--- src/rtl/sisc_fetch_pc.sv ---
// SISC fetch stage: program counter, instruction register, instruction-memory
// request handshake with timeout, status register and branch-condition logic.
module sisc_fetch_pc #(
  parameter int unsigned PC_W    = 16,
  parameter int unsigned IR_W    = 32,
  parameter int unsigned TIMEOUT = 15
) (
  input  logic            i_clk,
  input  logic            i_rst_f,
  input  logic            i_pc_rst,
  input  logic            i_ir_load,
  input  logic            i_pc_write,
  input  logic            i_pc_sel,
  input  logic            i_br_sel,
  input  logic            i_stat_en,
  input  logic [3:0]      i_stat_in,
  output logic            o_im_req,
  output logic [PC_W-1:0] o_im_addr,
  input  logic [IR_W-1:0] i_im_rdata,
  input  logic            i_im_ready,
  output logic [IR_W-1:0] o_ir,
  output logic [3:0]      o_opcode,
  output logic [3:0]      o_mm,
  output logic [15:0]     o_imm,
  output logic [3:0]      o_stat,
  output logic [PC_W-1:0] o_pc_out,
  output logic            o_br_taken,
  output logic            o_fetch_busy,
  output logic            o_fetch_err
);

  localparam int unsigned CNT_W = 8;

  typedef enum logic {
    S_IDLE = 1'b0,
    S_REQ  = 1'b1
  } state_t;

  state_t            r_state, w_state_nxt;
  logic [CNT_W-1:0]  r_cnt, w_cnt_nxt, w_cnt_inc;
  logic [IR_W-1:0]   r_ir, w_ir_nxt;
  logic              r_err, w_err_nxt;
  logic [PC_W-1:0]   r_addr, w_addr_nxt;
  logic [PC_W-1:0]   r_pc, w_pc_nxt;
  logic [3:0]        r_stat;
  logic [PC_W-1:0]   w_imm, w_target;
  logic [3:0]        w_flags;
  logic              w_br_taken;

  assign w_cnt_inc = r_cnt + CNT_W'(1);

  // Fetch FSM next-state; im_ready wins over a timeout on the same cycle
  always_comb begin
    w_state_nxt = r_state;
    w_cnt_nxt   = r_cnt;
    w_ir_nxt    = r_ir;
    w_err_nxt   = r_err;
    w_addr_nxt  = r_addr;
    case (r_state)
      S_IDLE: begin
        if (i_ir_load) begin
          w_addr_nxt  = r_pc;
          w_cnt_nxt   = '0;
          w_state_nxt = S_REQ;
        end
      end
      S_REQ: begin
        if (i_im_ready) begin
          w_ir_nxt    = i_im_rdata;
          w_state_nxt = S_IDLE;
        end else begin
          w_cnt_nxt = w_cnt_inc;
          if (w_cnt_inc == CNT_W'(TIMEOUT)) begin
            w_ir_nxt    = '0;
            w_err_nxt   = 1'b1;
            w_state_nxt = S_IDLE;
          end
        end
      end
      default: w_state_nxt = S_IDLE;
    endcase
  end

  // Branch condition from registered ir and stat
  assign w_flags = r_stat & r_ir[27:24];
  always_comb begin
    w_br_taken = 1'b0;
    case (r_ir[31:28])
      4'd4, 4'd5: w_br_taken = (r_ir[27:24] == 4'd0) || (|w_flags);
      4'd6, 4'd7: w_br_taken = ~(|w_flags);
      default:    w_br_taken = 1'b0;
    endcase
  end

  assign w_imm    = PC_W'(r_ir[15:0]);
  assign w_target = i_br_sel ? w_imm : (r_pc + w_imm);

  always_comb begin
    w_pc_nxt = r_pc;
    if (i_pc_rst) begin
      w_pc_nxt = '0;
    end else if (i_pc_write) begin
      if (!i_pc_sel)       w_pc_nxt = r_pc + PC_W'(1);
      else if (w_br_taken) w_pc_nxt = w_target;
    end
  end

  always_ff @(posedge i_clk) begin
    if (i_rst_f) begin
      r_state <= S_IDLE;
      r_cnt   <= '0;
      r_ir    <= '0;
      r_err   <= 1'b0;
      r_addr  <= '0;
      r_pc    <= '0;
      r_stat  <= '0;
    end else begin
      r_state <= w_state_nxt;
      r_cnt   <= w_cnt_nxt;
      r_ir    <= w_ir_nxt;
      r_err   <= w_err_nxt;
      r_addr  <= w_addr_nxt;
      r_pc    <= w_pc_nxt;
      if (i_stat_en) r_stat <= i_stat_in;
    end
  end

  assign o_im_req     = (r_state == S_REQ);
  assign o_im_addr    = r_addr;
  assign o_ir         = r_ir;
  assign o_opcode     = r_ir[31:28];
  assign o_mm         = r_ir[27:24];
  assign o_imm        = r_ir[15:0];
  assign o_stat       = r_stat;
  assign o_pc_out     = r_pc;
  assign o_br_taken   = w_br_taken;
  assign o_fetch_busy = (r_state != S_IDLE);
  assign o_fetch_err  = r_err;

endmodule
--- config.mk ---
export PLATFORM = asap7
export DESIGN_NAME = sisc_fetch_pc
export DESIGN_NICKNAME = d
export VERILOG_FILES = /design/src/rtl/sisc_fetch_pc.sv
export SDC_FILE = /design/constraint.sdc
export NUM_CORES = 1
export LEC_CHECK = 0
export BUFFER_PORTS_ARGS = -buffer_cell BUFx2_ASAP7_75t_R
export CAP_MARGIN = 40
export CORE_MARGIN = 3
export CORE_UTILIZATION = 49
export CORNER = BC
export DETAILED_ROUTE_END_ITERATION = 12
export HOLD_SLACK_MARGIN = 8.0
export PLACE_DENSITY = 0.85
export SLEW_MARGIN = 20
export SYNTH_ARGS = -nofsm -noshare
export SYNTH_HDL_FRONTEND = slang
export SYNTH_SLANG_ARGS = --single-unit
--- constraint.sdc ---
# times in ps, capacitances in fF
create_clock -name i_clk -period 300 [get_ports i_clk]
set_input_delay 15 -clock i_clk [delete_from_list [all_inputs] [get_ports i_clk]]
set_output_delay 15 -clock i_clk [all_outputs]
set_load 10 [all_outputs]
# Yosys cells after proc, flatten, opt, wreduce, memory -nomap -nowiden
# Cells that the tools add are included.
# W data, S select, Z words.
op_classes:
  n_reduce_logical: 12
  n_eq_ne: 8
  addsub: 3
  bitwise_logic: 4
  n_mux: 13
ops:
  columns: ["op", "count"]
  rows:
  - ["$mux W32", 2]
  - ["$mux W16", 3]
  - ["$add A16 B1 Y16 const B", 1]
  - ["$add A16 B16 Y16", 1]
  - ["$eq A4 B3 Y1 const B", 4]
  - ["$mux W8", 2]
  - ["$pmux W8 S2", 1]
  - ["$add A8 B1 Y8 const B", 1]
  - ["$eq A8 B4 Y1 const B", 1]
  - ["$reduce_and A2 Y1", 4]
  - ["$reduce_or A2 Y1", 3]
  - ["$and A4 B4 Y4", 1]
  - ["$logic_not A4 Y1", 1]
  - ["$ne A2 B2 Y1 const B", 2]
  - ["$pmux W1 S2", 2]
  - ["$reduce_or A4 Y1", 1]
  - ["$mux W1", 3]
  - ["$not A1 Y1", 3]
  - ["$reduce_and A3 Y1", 1]
  - ["$ne A2 B1 Y1 const B", 1]
  - ["$reduce_bool A2 Y1", 1]
  - ["$logic_or A1 B1 Y1", 1]
totals:
  register_bits: 78

# Logic depth before layout (Yosys ltp)
# Gate-level depths: netlist of run 1.
depth:
  ltp_word: 6
  ltp_mapped: 9
  ltp_nobuf: 8

# Worst setup path before layout of run 1
# No wires, ideal clock.
synth_timing:
  path_kind: "register to register"
  from: "register r_pc[1], in the netlist o_pc_out[1]"
  to: "register r_pc[4], in the netlist o_pc_out[4]"
  t_arrival_ps: 269.4
  setup_ps: 10.1
  setup_slack_ps: 20.5
  path_stages_with_launch: 9
  cell_sequence: "DFFHQNx1 -> INVx1 -> FAx1 -> MAJx2 -> MAJx2 -> XNOR2x2 -> OR3x1 -> AO32x1 -> OA211x2"
synth_between:
  elab_chain_len: 4
  elab_cells_between_ends: 5
  cone_classes: "add/sub (2); mux (3)"
synth_rtl:
  columns: ["item", "line", "rtl"]
  rows:
  - ["start: declaration", "44", "logic [PC_W-1:0] r_pc, w_pc_nxt;"]
  - ["start signal: assignment", "123", "r_pc <= w_pc_nxt;"]
  - ["$add A16 B16 Y16", "96", "assign w_target = i_br_sel ? w_imm : (r_pc + w_imm);"]
  - ["$mux W16", "96", null]
  - ["$mux W16", "104", "else if (w_br_taken) w_pc_nxt = w_target;"]
  - ["$mux W16 (*)", "103", "if (!i_pc_sel) w_pc_nxt = r_pc + PC_W'(1);"]
# Mark *: on every way between the ends. The rest lies on a longest branch, timed or not. The select of a mux whose other input is x is not followed.
# A chain may end at the register's enable or synchronous reset.

# Final worst setup path of run 1
layout_timing:
  from: "register r_pc[0], in the netlist o_pc_out[0]"
  to: "register r_pc[15], in the netlist o_pc_out[15]"
# Same word-level chain as after synthesis.

==> impl_metrics.csv, run 1 <==
group,metric,value,unit
timing,period_needed,256,ps
cts,clock-root-buffer,"BUFx4",
cts,cts_resized,0,
layout,area_growth,20.0,%
drt,antenna_left,0,
cts,worstSkewPairLatency,48,ps
placed_design,place_area,86.6,µm²
yosys,synthesis.nets,717,
timing,fmax,3.90,GHz
setup_path,cp_common_cell,"OR5x1",
yosys,synth_area_leader_cell,"DFFHQNx1",
layout,num_antenna_cells,0,
global_route,grt_first_pass_wirelength,3140,µm
drt,first_pass_iters,4,
setup_path,slowest_stage,"DFFHQNx1",
cts,cts_made_buffers,9,
global_route,grt_max_degree,36,
yosys,synth_seq_area_share,0.290,
setup_path,crit_family,"simple AND/OR/NAND/NOR gates",
drt,wl_per_cell,2.23,µm
cts,htreeDepth,3,
layout,drive_above_1_share,0.484,
drt,drc_errors,0,
timing,setup_viol,0,
hold_path,worstHoldPathType,"input port to flop",
timing,fin_setup_tns,0,ps
yosys,ys_top_cells_by_count,"INVx1, DFFHQNx1, NAND2x1, BUFx2, OA21x2",
setup_path,critical_path_class,"flop to flop",
floorplan,pin_count,141,
drt,drt-total-wl,2100,µm
timing,post-route-period-util,0.854,
timing,worst_pin_slew,149,ps
placed_design,dp_hpwl,1540,µm
setup_path,cpPeakStageDelay,63,ps
cts,cts_sinks,78,
setup_path,arrival,297,ps
timing,whs,11.3,ps
yosys,async_flop_share,0,
power_and_ir_drop,p_comb_frac,0.292,
layout,post-route-cell-area,94.1,µm²
placed_design,io_buffers,140,
yosys,syn_area_per_cell,0.117,µm²
layout,multiInputGateArea,46.6,µm²
drt,drt-vias-per-instance,6.95,
setup_path,crit_chain,"OR5x1 > OR3x1 > OR5x1 > OA211x2 > AOI21x1 > AO211x2",
cts,clk_pin_slew,18,ps
layout,finish.utilization,0.616,
drt,vias,6526,
yosys,synth_cells,671,
timing,finalClockSkew,3.51,ps
placed_design,gp_routability_congestion,0.587,
power_and_ir_drop,ir_drop,2920,µV
power_and_ir_drop,p_leak,61.3,nW
floorplan,die_w,18.7,µm
yosys,ys_seq_elements,78,
global_route,grt_overflow,0,
setup_path,crit_buf_inv,0,
placed_design,place_ws,43.8,ps
cts,cts.path.max_buffers,2,
setup_path,critical_path.max_fanout,9,
global_route,grt_pass1_vias,5993,
floorplan,die_area,348,µm²
layout,layout.nets,891,
floorplan,start_util,0.513,
power_and_ir_drop,power_frac_seq,0.465,
layout,register_area,22.7,µm²
drt,drt_iter0_drc,123,
power_and_ir_drop,pwr-share-clk,0.243,
yosys,synth_top_area_share,0.290,
setup_path,cp-end-kind,"flop",
flow_run,maxCapViolations,0,
setup_path,crit_required,341,ps
power_and_ir_drop,switching_power,0.324,mW
power_and_ir_drop,p_int,0.603,mW
yosys,synth_cell_types,39,
timing,max_slew_margin,0.535,
timing,hold_viol_final,0,
floorplan,core,153,µm²
global_route,track_usage,0.0710,
timing,timing.final.ws_setup,43.7,ps
run_status,status,"finished, final reports clean",
power_and_ir_drop,switching_share,0.349,
power_and_ir_drop,p_per_area,9850,nW/µm²
timing,drv_slew,0,
yosys,synthFlopType,"DFFHQNx1",
floorplan,rows,45,
setup_path,crit_path_start_kind,"flop",
yosys,synthesis.area,78.5,µm²
yosys,synth.most_common_cell,"INVx1",
layout,fillers,786,
timing,rsz0062_at_grt,"false",
yosys,ys_top_cells_by_area,"DFFHQNx1, NAND2x1, OA21x2, BUFx2, NOR2x1",
cts,cts_tree,"built",
yosys,yosys_warnings,1,
floorplan,dieHeight,18.7,µm
-- state kept, by name (all words and copies together) (netlist names) --
name,flops
r_cnt,8
o_stat,4
o_im_addr,16
o_fetch_busy,1
o_fetch_err,1
o_pc_out,16
o_ir,32
-- power groups by stage --
| stage | logic [mW] | clock network [mW] | registers, mW |
|---|---|---|---|
| after floorplan | 0.207 | 0 | 0.439 |
| after global placement | 0.246 | 0 | 0.445 |
| after detailed placement | 0.247 | 0 | 0.446 |
| after CTS | 0.270 | 0.228 | 0.431 |
| after global routing | 0.280 | 0.239 | 0.432 |
| final | 0.271 | 0.225 | 0.431 |
-- through the flow --
step	power (mW)	std cells
2_1_floorplan	0.647	671
3_3_place_gp	0.691	839
3_5_place_dp	0.692	839
4_1_cts	0.929	939
5_1_grt	0.952	939
6_report	0.927	939
-- tightest hold or removal path: stages --
cell,delay (ps)
BUFx2,10
BUFx2,12
INVx1,5
NAND2x1,5
OA211x2,24
-- cells by family after synthesis --
group	Yosys count	share of synthesized area
AO/OA/AOI/OAI	187	0.276
buffers and inverters	156	0.117
AND/OR/NAND/NOR	218	0.254
flip-flops	78	0.290
adder cells (fa/ha/maj)	8	0.0143
XOR/XNOR	24	0.0491
-- placed cells by master (no fill, tap or decap), types with 14 or more instances in the layout --
master | synthesis | routed
NOR2x1 | 46 | 46
AND2x2 | 15 | 15
XOR2x2 | 16 | 16
AOI21x1 | 14 | 14
OR3x1 | 24 | 24
OA21x2 | 60 | 60
NAND2x1 | 77 | 77
DFFHQNx1 | 78 | 78
INVx1 | 86 | 86
AO21x1 | 29 | 29
OA211x2 | 33 | 33
BUFx2 | 64 | 227
OR2x2 | 14 | 14
OAI21x1 | 20 | 20
-- metal layers --
metal / up-vias / track usage / routed length [µm] / part of all wire
M1: 2577 / - / - / -
M2: 3403 / 0.138 / 682 / 0.33
M3: 468 / 0.131 / 923 / 0.44
M4: 76 / 0.0616 / 406 / 0.19
M5: 2 / 0.0186 / 83 / 0.040
M6: 0 / 0 / 0 / 0
M7: - / 0 / 0 / 0
-- final timing paths --
kind	end	slack, ps	from	cells after the start
max reg2reg	o_pc_out[15]$_SDFFE_PP0P_	44	o_pc_out[0]$_SDFFE_PP0P_	6
min	o_stat[1]$_SDFFE_PP0P_	11	i_stat_in[1]	5
max	o_pc_out[15]$_SDFFE_PP0P_	44	o_pc_out[0]$_SDFFE_PP0P_	6
min reg2reg	o_ir[16]$_SDFFE_PP0P_	49	o_ir[16]$_SDFFE_PP0P_	2
-- final cells by class --
type                       instances  share of cell area
clock buffer                      11              0.0113
clock inverter                     4             0.00310
inverter                          86              0.0400
multi-input combinational        437               0.495
sequential                        78               0.242
tap                               90              0.0279
timing repair buffer             233               0.182
-- repair_timing --
action,4_1_cts,5_1_grt
hold endpoints to repair,48,0
endpoints found under the setup margin,0,0
setup buffers,0,0
hold buffers,85,0
Note: power is estimated with default switching activity, not from simulation.
==> inputs of run 2 (changes only) <==
--- a/config.mk
+++ b/config.mk
@@ -7,12 +7,14 @@
 export LEC_CHECK = 0
 export BUFFER_PORTS_ARGS = -buffer_cell BUFx2_ASAP7_75t_R
 export CAP_MARGIN = 40
+export CORE_ASPECT_RATIO = 1.5
 export CORE_MARGIN = 3
 export CORE_UTILIZATION = 49
 export CORNER = BC
 export DETAILED_ROUTE_END_ITERATION = 12
 export HOLD_SLACK_MARGIN = 8.0
 export PLACE_DENSITY = 0.85
+export REMOVE_ABC_BUFFERS = 1
 export SLEW_MARGIN = 20
 export SYNTH_ARGS = -nofsm -noshare
 export SYNTH_HDL_FRONTEND = slang
==> run 2 against run 1 <==
Effect of this change:
- via count rose by 1.1%
- global-route usage rose by 0.15 points
- routed wire length rose by 4.3%
- core utilization fell by 0.47 points
- combinational power barely moved
- final area rose by 0.70%
- hold slack got worse by 0.67 ps
==> impl_metrics.csv, run 2 (synthesized netlist as in run 1, its figures left out) <==
group,metric,value,unit
global_route,grt_overflow,0,
power_and_ir_drop,ir_drop,3480,µV
global_route,m2_usage,0.118,
cts,htreeDepth,3,
drt,antenna_left,0,
layout,final_common_cell,"BUFx2",
layout,drive_above_1_share,0.482,
layout,fin_cells,957,
cts,cts.path.max_buffers,2,
timing,worst_pin_slew,153,ps
cts,clock-root-buffer,"BUFx4",
timing,max_slew_margin,0.523,
setup_path,crit_required,347,ps
timing,hold_viol_final,0,
global_route,grt_max_degree,40,
timing,setup_viol,0,
layout,area_growth,20.8,%
drt,drt_iter0_drc,101,
run_status,status,"finished, final reports clean",
placed_design,gp_routability_congestion,0.580,
setup_path,crit_family,"adder cells",
timing,fmax,3.98,GHz
placed_design,dp_hpwl,1640,µm
global_route,use_m4,0.0352,
drt,vias,6599,
timing,whs,10.6,ps
setup_path,critical_path.max_fanout,6,
floorplan,dieHeight,21.5,µm
setup_path,crit_chain,"INVx1 > FAx1 > MAJx2 > MAJx2 > XNOR2x2 > OR3x1 > AO32x1 > OA211x2",
setup_path,cp_common_cell,"MAJx2",
setup_path,critical_path_class,"flop to flop",
drt,first_pass_iters,4,
cts,cts_made_buffers,9,
power_and_ir_drop,power_frac_seq,0.452,
layout,num_antenna_cells,0,
power_and_ir_drop,p_comb_frac,0.284,
timing,finalClockSkew,3.00,ps
cts,clk_pin_slew,19,ps
power_and_ir_drop,p_leak,61.5,nW
layout,largest_reg_flops,32,
drt,drt-total-wl,2190,µm
floorplan,die_area,351,µm²
global_route,gr-max-usage-layer,"M3",
layout,layout.nets,887,
flow_run,maxCapViolations,0,
global_route,grt_pass1_vias,6237,
setup_path,crit_path_start_kind,"flop",
floorplan,pin_count,141,
setup_path,crit_buf_inv,1,
setup_path,arrival,299,ps
cts,cts_sinks,78,
global_route,track_usage,0.0724,
power_and_ir_drop,switching_share,0.343,
timing,drv_slew,0,
floorplan,core,155,µm²
timing,rsz0062_at_grt,"false",
floorplan,die_w,16.3,µm
power_and_ir_drop,p_int,0.628,mW
power_and_ir_drop,switching_power,0.328,mW
timing,period_needed,251,ps
cts,cts_tree,"built",
setup_path,cp-end-kind,"flop",
power_and_ir_drop,p_per_area,10100,nW/µm²
placed_design,dp_cells,864,
timing,fin_setup_tns,0,ps
power_and_ir_drop,finalPower,0.955,mW
drt,wl_per_cell,2.28,µm
hold_path,worstHoldPathType,"input port to flop",
setup_path,slowest_stage,"DFFHQNx1",
setup_path,cpPeakStageDelay,55,ps
global_route,grt_use_m3,0.164,
floorplan,start_util,0.506,
cts,worstSkewPairLatency,48,ps
drt,drt-vias-per-instance,6.90,
floorplan,rows,56,
drt,drc_errors,0,
timing,post-route-period-util,0.838,
layout,final_cell_mix,"BUFx2, INVx1, DFFHQNx1",
power_and_ir_drop,pwr-share-clk,0.264,
placed_design,io_buffers,140,
global_route,grt_first_pass_wirelength,3260,µm
## run 2: cell count changes in the layout (fill, tap and decap cells not counted)
cell,change
BUFx12,+1
BUFx2,-8
BUFx3,+2
BUFx4f,+1
BUFx6f,+1
INVx3,-1
## run 2: layout make-up
type | instances | area, µm²
fill | 803 | 60.3
multi-input combinational | 437 | 46.6
sequential | 78 | 22.7
timing repair buffer | 229 | 16.9
inverter | 86 | 3.76
tap | 112 | 3.27
clock buffer | 12 | 1.34
clock inverter | 3 | 0.219
## run 2: worst reg2reg max path, stage delays in order (launching register included)
cell	delay [ps]
DFFHQNx1	55
INVx1	26
FAx1	33
MAJx2	26
MAJx2	18
XNOR2x2	26
OR3x1	20
AO32x1	22
OA211x2	25
## run 2: repair_timing
item                                    in CTS  in global routing
endpoints found under the hold margin       43                  1
hold buffers                                77                  1
setup buffers                                0                  0
endpoints found under the setup margin       0                  0
gates resized for setup                      0                  0
## run 2: final timing paths
| check | start | endpoint | slack [ps] | cells past startpoint |
|---|---|---|---|---|
| max reg2reg | o_pc_out[1]$_SDFFE_PP0P_ | o_pc_out[4]$_SDFFE_PP0P_ | 49 | 8 |
| min | i_stat_in[2] | o_stat[2]$_SDFFE_PP0P_ | 11 | 5 |
| max | o_pc_out[1]$_SDFFE_PP0P_ | o_pc_out[4]$_SDFFE_PP0P_ | 49 | 8 |
| min reg2reg | r_cnt[7]$_SDFFE_PP0P_ | r_cnt[7]$_SDFFE_PP0P_ | 48 | 2 |
## run 2: routing by layer
layer	routed length [µm]	vias to the layer above
M7	0	-
M6	0	0
M5	183	4
M4	240	151
M3	1130	409
M2	627	3465
M1	-	2570
## run 2: through the flow
step	worst slack (ps)	cell area [µm²]	utilization
CTS	48.4	94.7	0.611
finish	48.6	94.8	0.611
floorplan	-3.10	73.1	-
global route	42.3	94.8	0.611
detailed placement	43.8	87.6	0.564
global placement	46.5	87.6	0.564
## run 2: power by group through the flow
stage	registers (mW)	clock network [mW]	logic [mW]
finish	0.431	0.253	0.271
global route	0.432	0.264	0.280
CTS	0.432	0.253	0.271
detailed placement	0.446	0	0.248
global placement	0.446	0	0.247
floorplan	0.444	0	0.183
==> inputs of run 3 (changes only) <==
--- a/config.mk
+++ b/config.mk
@@ -13,7 +13,7 @@
 export CORNER = BC
 export DETAILED_ROUTE_END_ITERATION = 12
 export HOLD_SLACK_MARGIN = 8.0
-export PLACE_DENSITY = 0.85
+export PLACE_DENSITY = 0.88
 export REMOVE_ABC_BUFFERS = 1
 export SLEW_MARGIN = 20
 export SYNTH_ARGS = -nofsm -noshare
==> constraint.sdc (replaced) <==
# times in ps, capacitances in fF
create_clock -name i_clk -period 210 [get_ports i_clk]
set_input_delay 10.5 -clock i_clk [delete_from_list [all_inputs] [get_ports i_clk]]
set_output_delay 10.5 -clock i_clk [all_outputs]
set_load 10 [all_outputs]
==> run 3 against run 2 <==
Effect of this change:
- the flow now finishes with violations (setup timing)
- sequential share of layout area is 1.9 points lower
- core utilization grew 5.4 points
- via count grew 8.3%
- die area is the same
- largest power group unchanged
- routed wire length rose by 8.5%
- total power increased by 49%
- sequential power increased by 41%
- flip-flop and latch count unchanged
- critical path type unchanged
- critical endpoint is now o_pc_out[15]$_SDFFE_PP0P_
- global-route usage up 0.62 points
- register-to-register slack worse by 61 ps
- worst setup slack got worse by 61 ps
- critical path depth is 1 lower
==> impl_metrics.csv, run 3 (synthesized netlist as in run 1, its figures left out) <==
group,metric,value,unit
setup_path,critical_path.max_fanout,8,
setup_path,rr_startpoint,"o_pc_out[0]$_SDFFE_PP0P_",
layout,fillers,737,
timing,hold_viol_final,0,
placed_design,place_ws,-16.3,ps
timing,max_slew_margin,0.693,
cts,cts_sinks,78,
drt,antenna_left,0,
timing,drv_slew,0,
layout,fin_cells,1043,
timing,post-route-period-util,1.06,
timing,whs,9.91,ps
cts,cts.path.max_buffers,2,
timing,fmax,4.50,GHz
drt,drt-total-wl,2370,µm
layout,area_growth,31.4,%
hold_path,worstHoldPathType,"input port to flop",
drt,route.m3.wl,1290,µm
global_route,grt_pass1_vias,6785,
cts,cts_made_buffers,9,
global_route,track_usage,0.0786,
cts,worstSkewPairLatency,49,ps
cts,clock-root-buffer,"BUFx4",
timing,worst_pin_slew,98.3,ps
global_route,grt_max_degree,27,
run_status,violations,"setup timing",
floorplan,core,155,µm²
setup_path,crit_required,251,ps
placed_design,dp_cells,938,
floorplan,pin_count,141,
timing,period_needed,222,ps
hold_path,worstHoldEndpoint,"o_ir[12]$_SDFFE_PP0P_",
drt,drc_errors,0,
layout,largest_reg_flops,32,
cts,cts_setup_buffers,0,
hold_path,worstHoldPathCells,6,
layout,multiInputGateArea,46.6,µm²
power_and_ir_drop,p_leak,73.1,nW
hold_path,hp-start,"i_im_rdata[12]",
drt,drt-vias-per-instance,6.85,
global_route,grt_overflow,0,
drt,drt_iter0_drc,197,
layout,register_area,22.8,µm²
floorplan,start_util,0.506,
layout,final_cell_mix,"BUFx2, INVx1, NAND2x1",
setup_path,critical_path_class,"flop to flop",
placed_design,dp_hpwl,1820,µm
setup_path,cp-end-kind,"flop",
drt,vias,7148,
setup_path,r2r_slack,-12,ps
setup_path,rr_endpoint,"o_pc_out[15]$_SDFFE_PP0P_",
timing,finalClockSkew,3.60,ps
timing,timing.final.ws_setup,-12.3,ps
setup_path,crit_path_start_kind,"flop",
floorplan,dieHeight,21.5,µm
cts,htreeDepth,3,
layout,num_antenna_cells,0,
global_route,grt_first_pass_wirelength,3510,µm
timing,rsz0062_at_grt,"true",
flow_run,maxCapViolations,0,
drt,wl_per_cell,2.27,µm
drt,wl_m2,637,µm
layout,final_common_cell,"BUFx2",
layout,drive_above_1_share,0.533,
power_and_ir_drop,ir_drop,4770,µV
setup_path,reg2reg_depth,7,
cts,clk_pin_slew,20,ps
cts,cts_tree,"built",
floorplan,rows,56,
layout,layout.nets,972,
floorplan,die_area,351,µm²
power_and_ir_drop,p_per_area,13800,nW/µm²
run_status,status,"complete, but fails checks",
timing,setup_viol,8,
floorplan,die_w,16.3,µm
drt,m4_length,247,µm
placed_design,gp_routability_congestion,0.607,
drt,first_pass_iters,4,
placed_design,io_buffers,140,
setup_path,arrival,264,ps
## run 3: changes by cell type in the layout (fill, tap and decap cells not counted), sizes merged
cell  before  now
BUF      241  326
INV       89   90
## run 3: cell type report
class,instances,area share
Sequential cell,78,0.221
Clock buffer,12,0.0130
Tap cell,112,0.0317
Inverter,86,0.0366
Clock inverter,4,0.00339
Timing Repair Buffer,314,0.243
Multi-Input combinational cell,437,0.451
## run 3: worst max path at each step
| stage | cells past startpoint | endpoint | slack (ps) | from |
|---|---|---|---|---|
| after floorplan | 6 | o_pc_out[14]$_SDFFE_PP0P_ | -93 | o_ir[29]$_SDFFE_PP0P_ |
| after global placement | 8 | o_pc_out[4]$_SDFFE_PP0P_ | -14 | o_pc_out[1]$_SDFFE_PP0P_ |
| after detailed placement | 8 | o_pc_out[4]$_SDFFE_PP0P_ | -16 | o_pc_out[1]$_SDFFE_PP0P_ |
| after CTS | 7 | o_pc_out[15]$_SDFFE_PP0P_ | -11 | o_pc_out[0]$_SDFFE_PP0P_ |
| after global routing | 7 | o_pc_out[15]$_SDFFE_PP0P_ | -19 | o_pc_out[0]$_SDFFE_PP0P_ |
| final | 7 | o_pc_out[15]$_SDFFE_PP0P_ | -12 | o_pc_out[0]$_SDFFE_PP0P_ |
## run 3: report_power, final
part / total [mW] / switching (mW) / internal (mW)
Sequential: 0.606 / 0.0197 / 0.587
Clock: 0.385 / 0.220 / 0.165
Combinational: 0.430 / 0.255 / 0.175
## run 3: stage by stage
stage	utilization	instance area [µm²]	setup TNS [ps]	power, mW
3_3_place_gp	0.610	94.6	-50.3	1.02
4_1_cts	0.663	103	-41.3	1.42
5_1_grt	0.665	103	-124	1.45
6_report	0.665	103	-49.5	1.42
2_1_floorplan	-	73.1	-1831	0.895
3_5_place_dp	0.610	94.6	-66.0	1.02
## run 3: what timing repair did
action / 4_1_cts / 5_1_grt
hold endpoints to repair: 51 / 0
endpoints found under the setup margin: 8 / 14
hold buffers: 89 / 0
resized for setup: 1 / 8
pin swaps: 3 / 5
## run 3: critical path, cell delays in order, from the launching register on
cell	delay [ps]
DFFHQNx1	42
BUFx3	23
OR5x1	37
OR3x1	25
OR5x1	32
OA211x2	27
AOI21x1	10
AO211x2	19
## run 3: per-layer routing
| layer | vias up | share of wire | global-route usage |
|---|---|---|---|
| M7 | - | 0 | 0 |
| M6 | 0 | 0 | 0 |
| M5 | 2 | 0.082 | 0.0389 |
| M4 | 158 | 0.10 | 0.0322 |
| M3 | 475 | 0.54 | 0.185 |
| M2 | 3773 | 0.27 | 0.123 |
| M1 | 2740 | - | - |
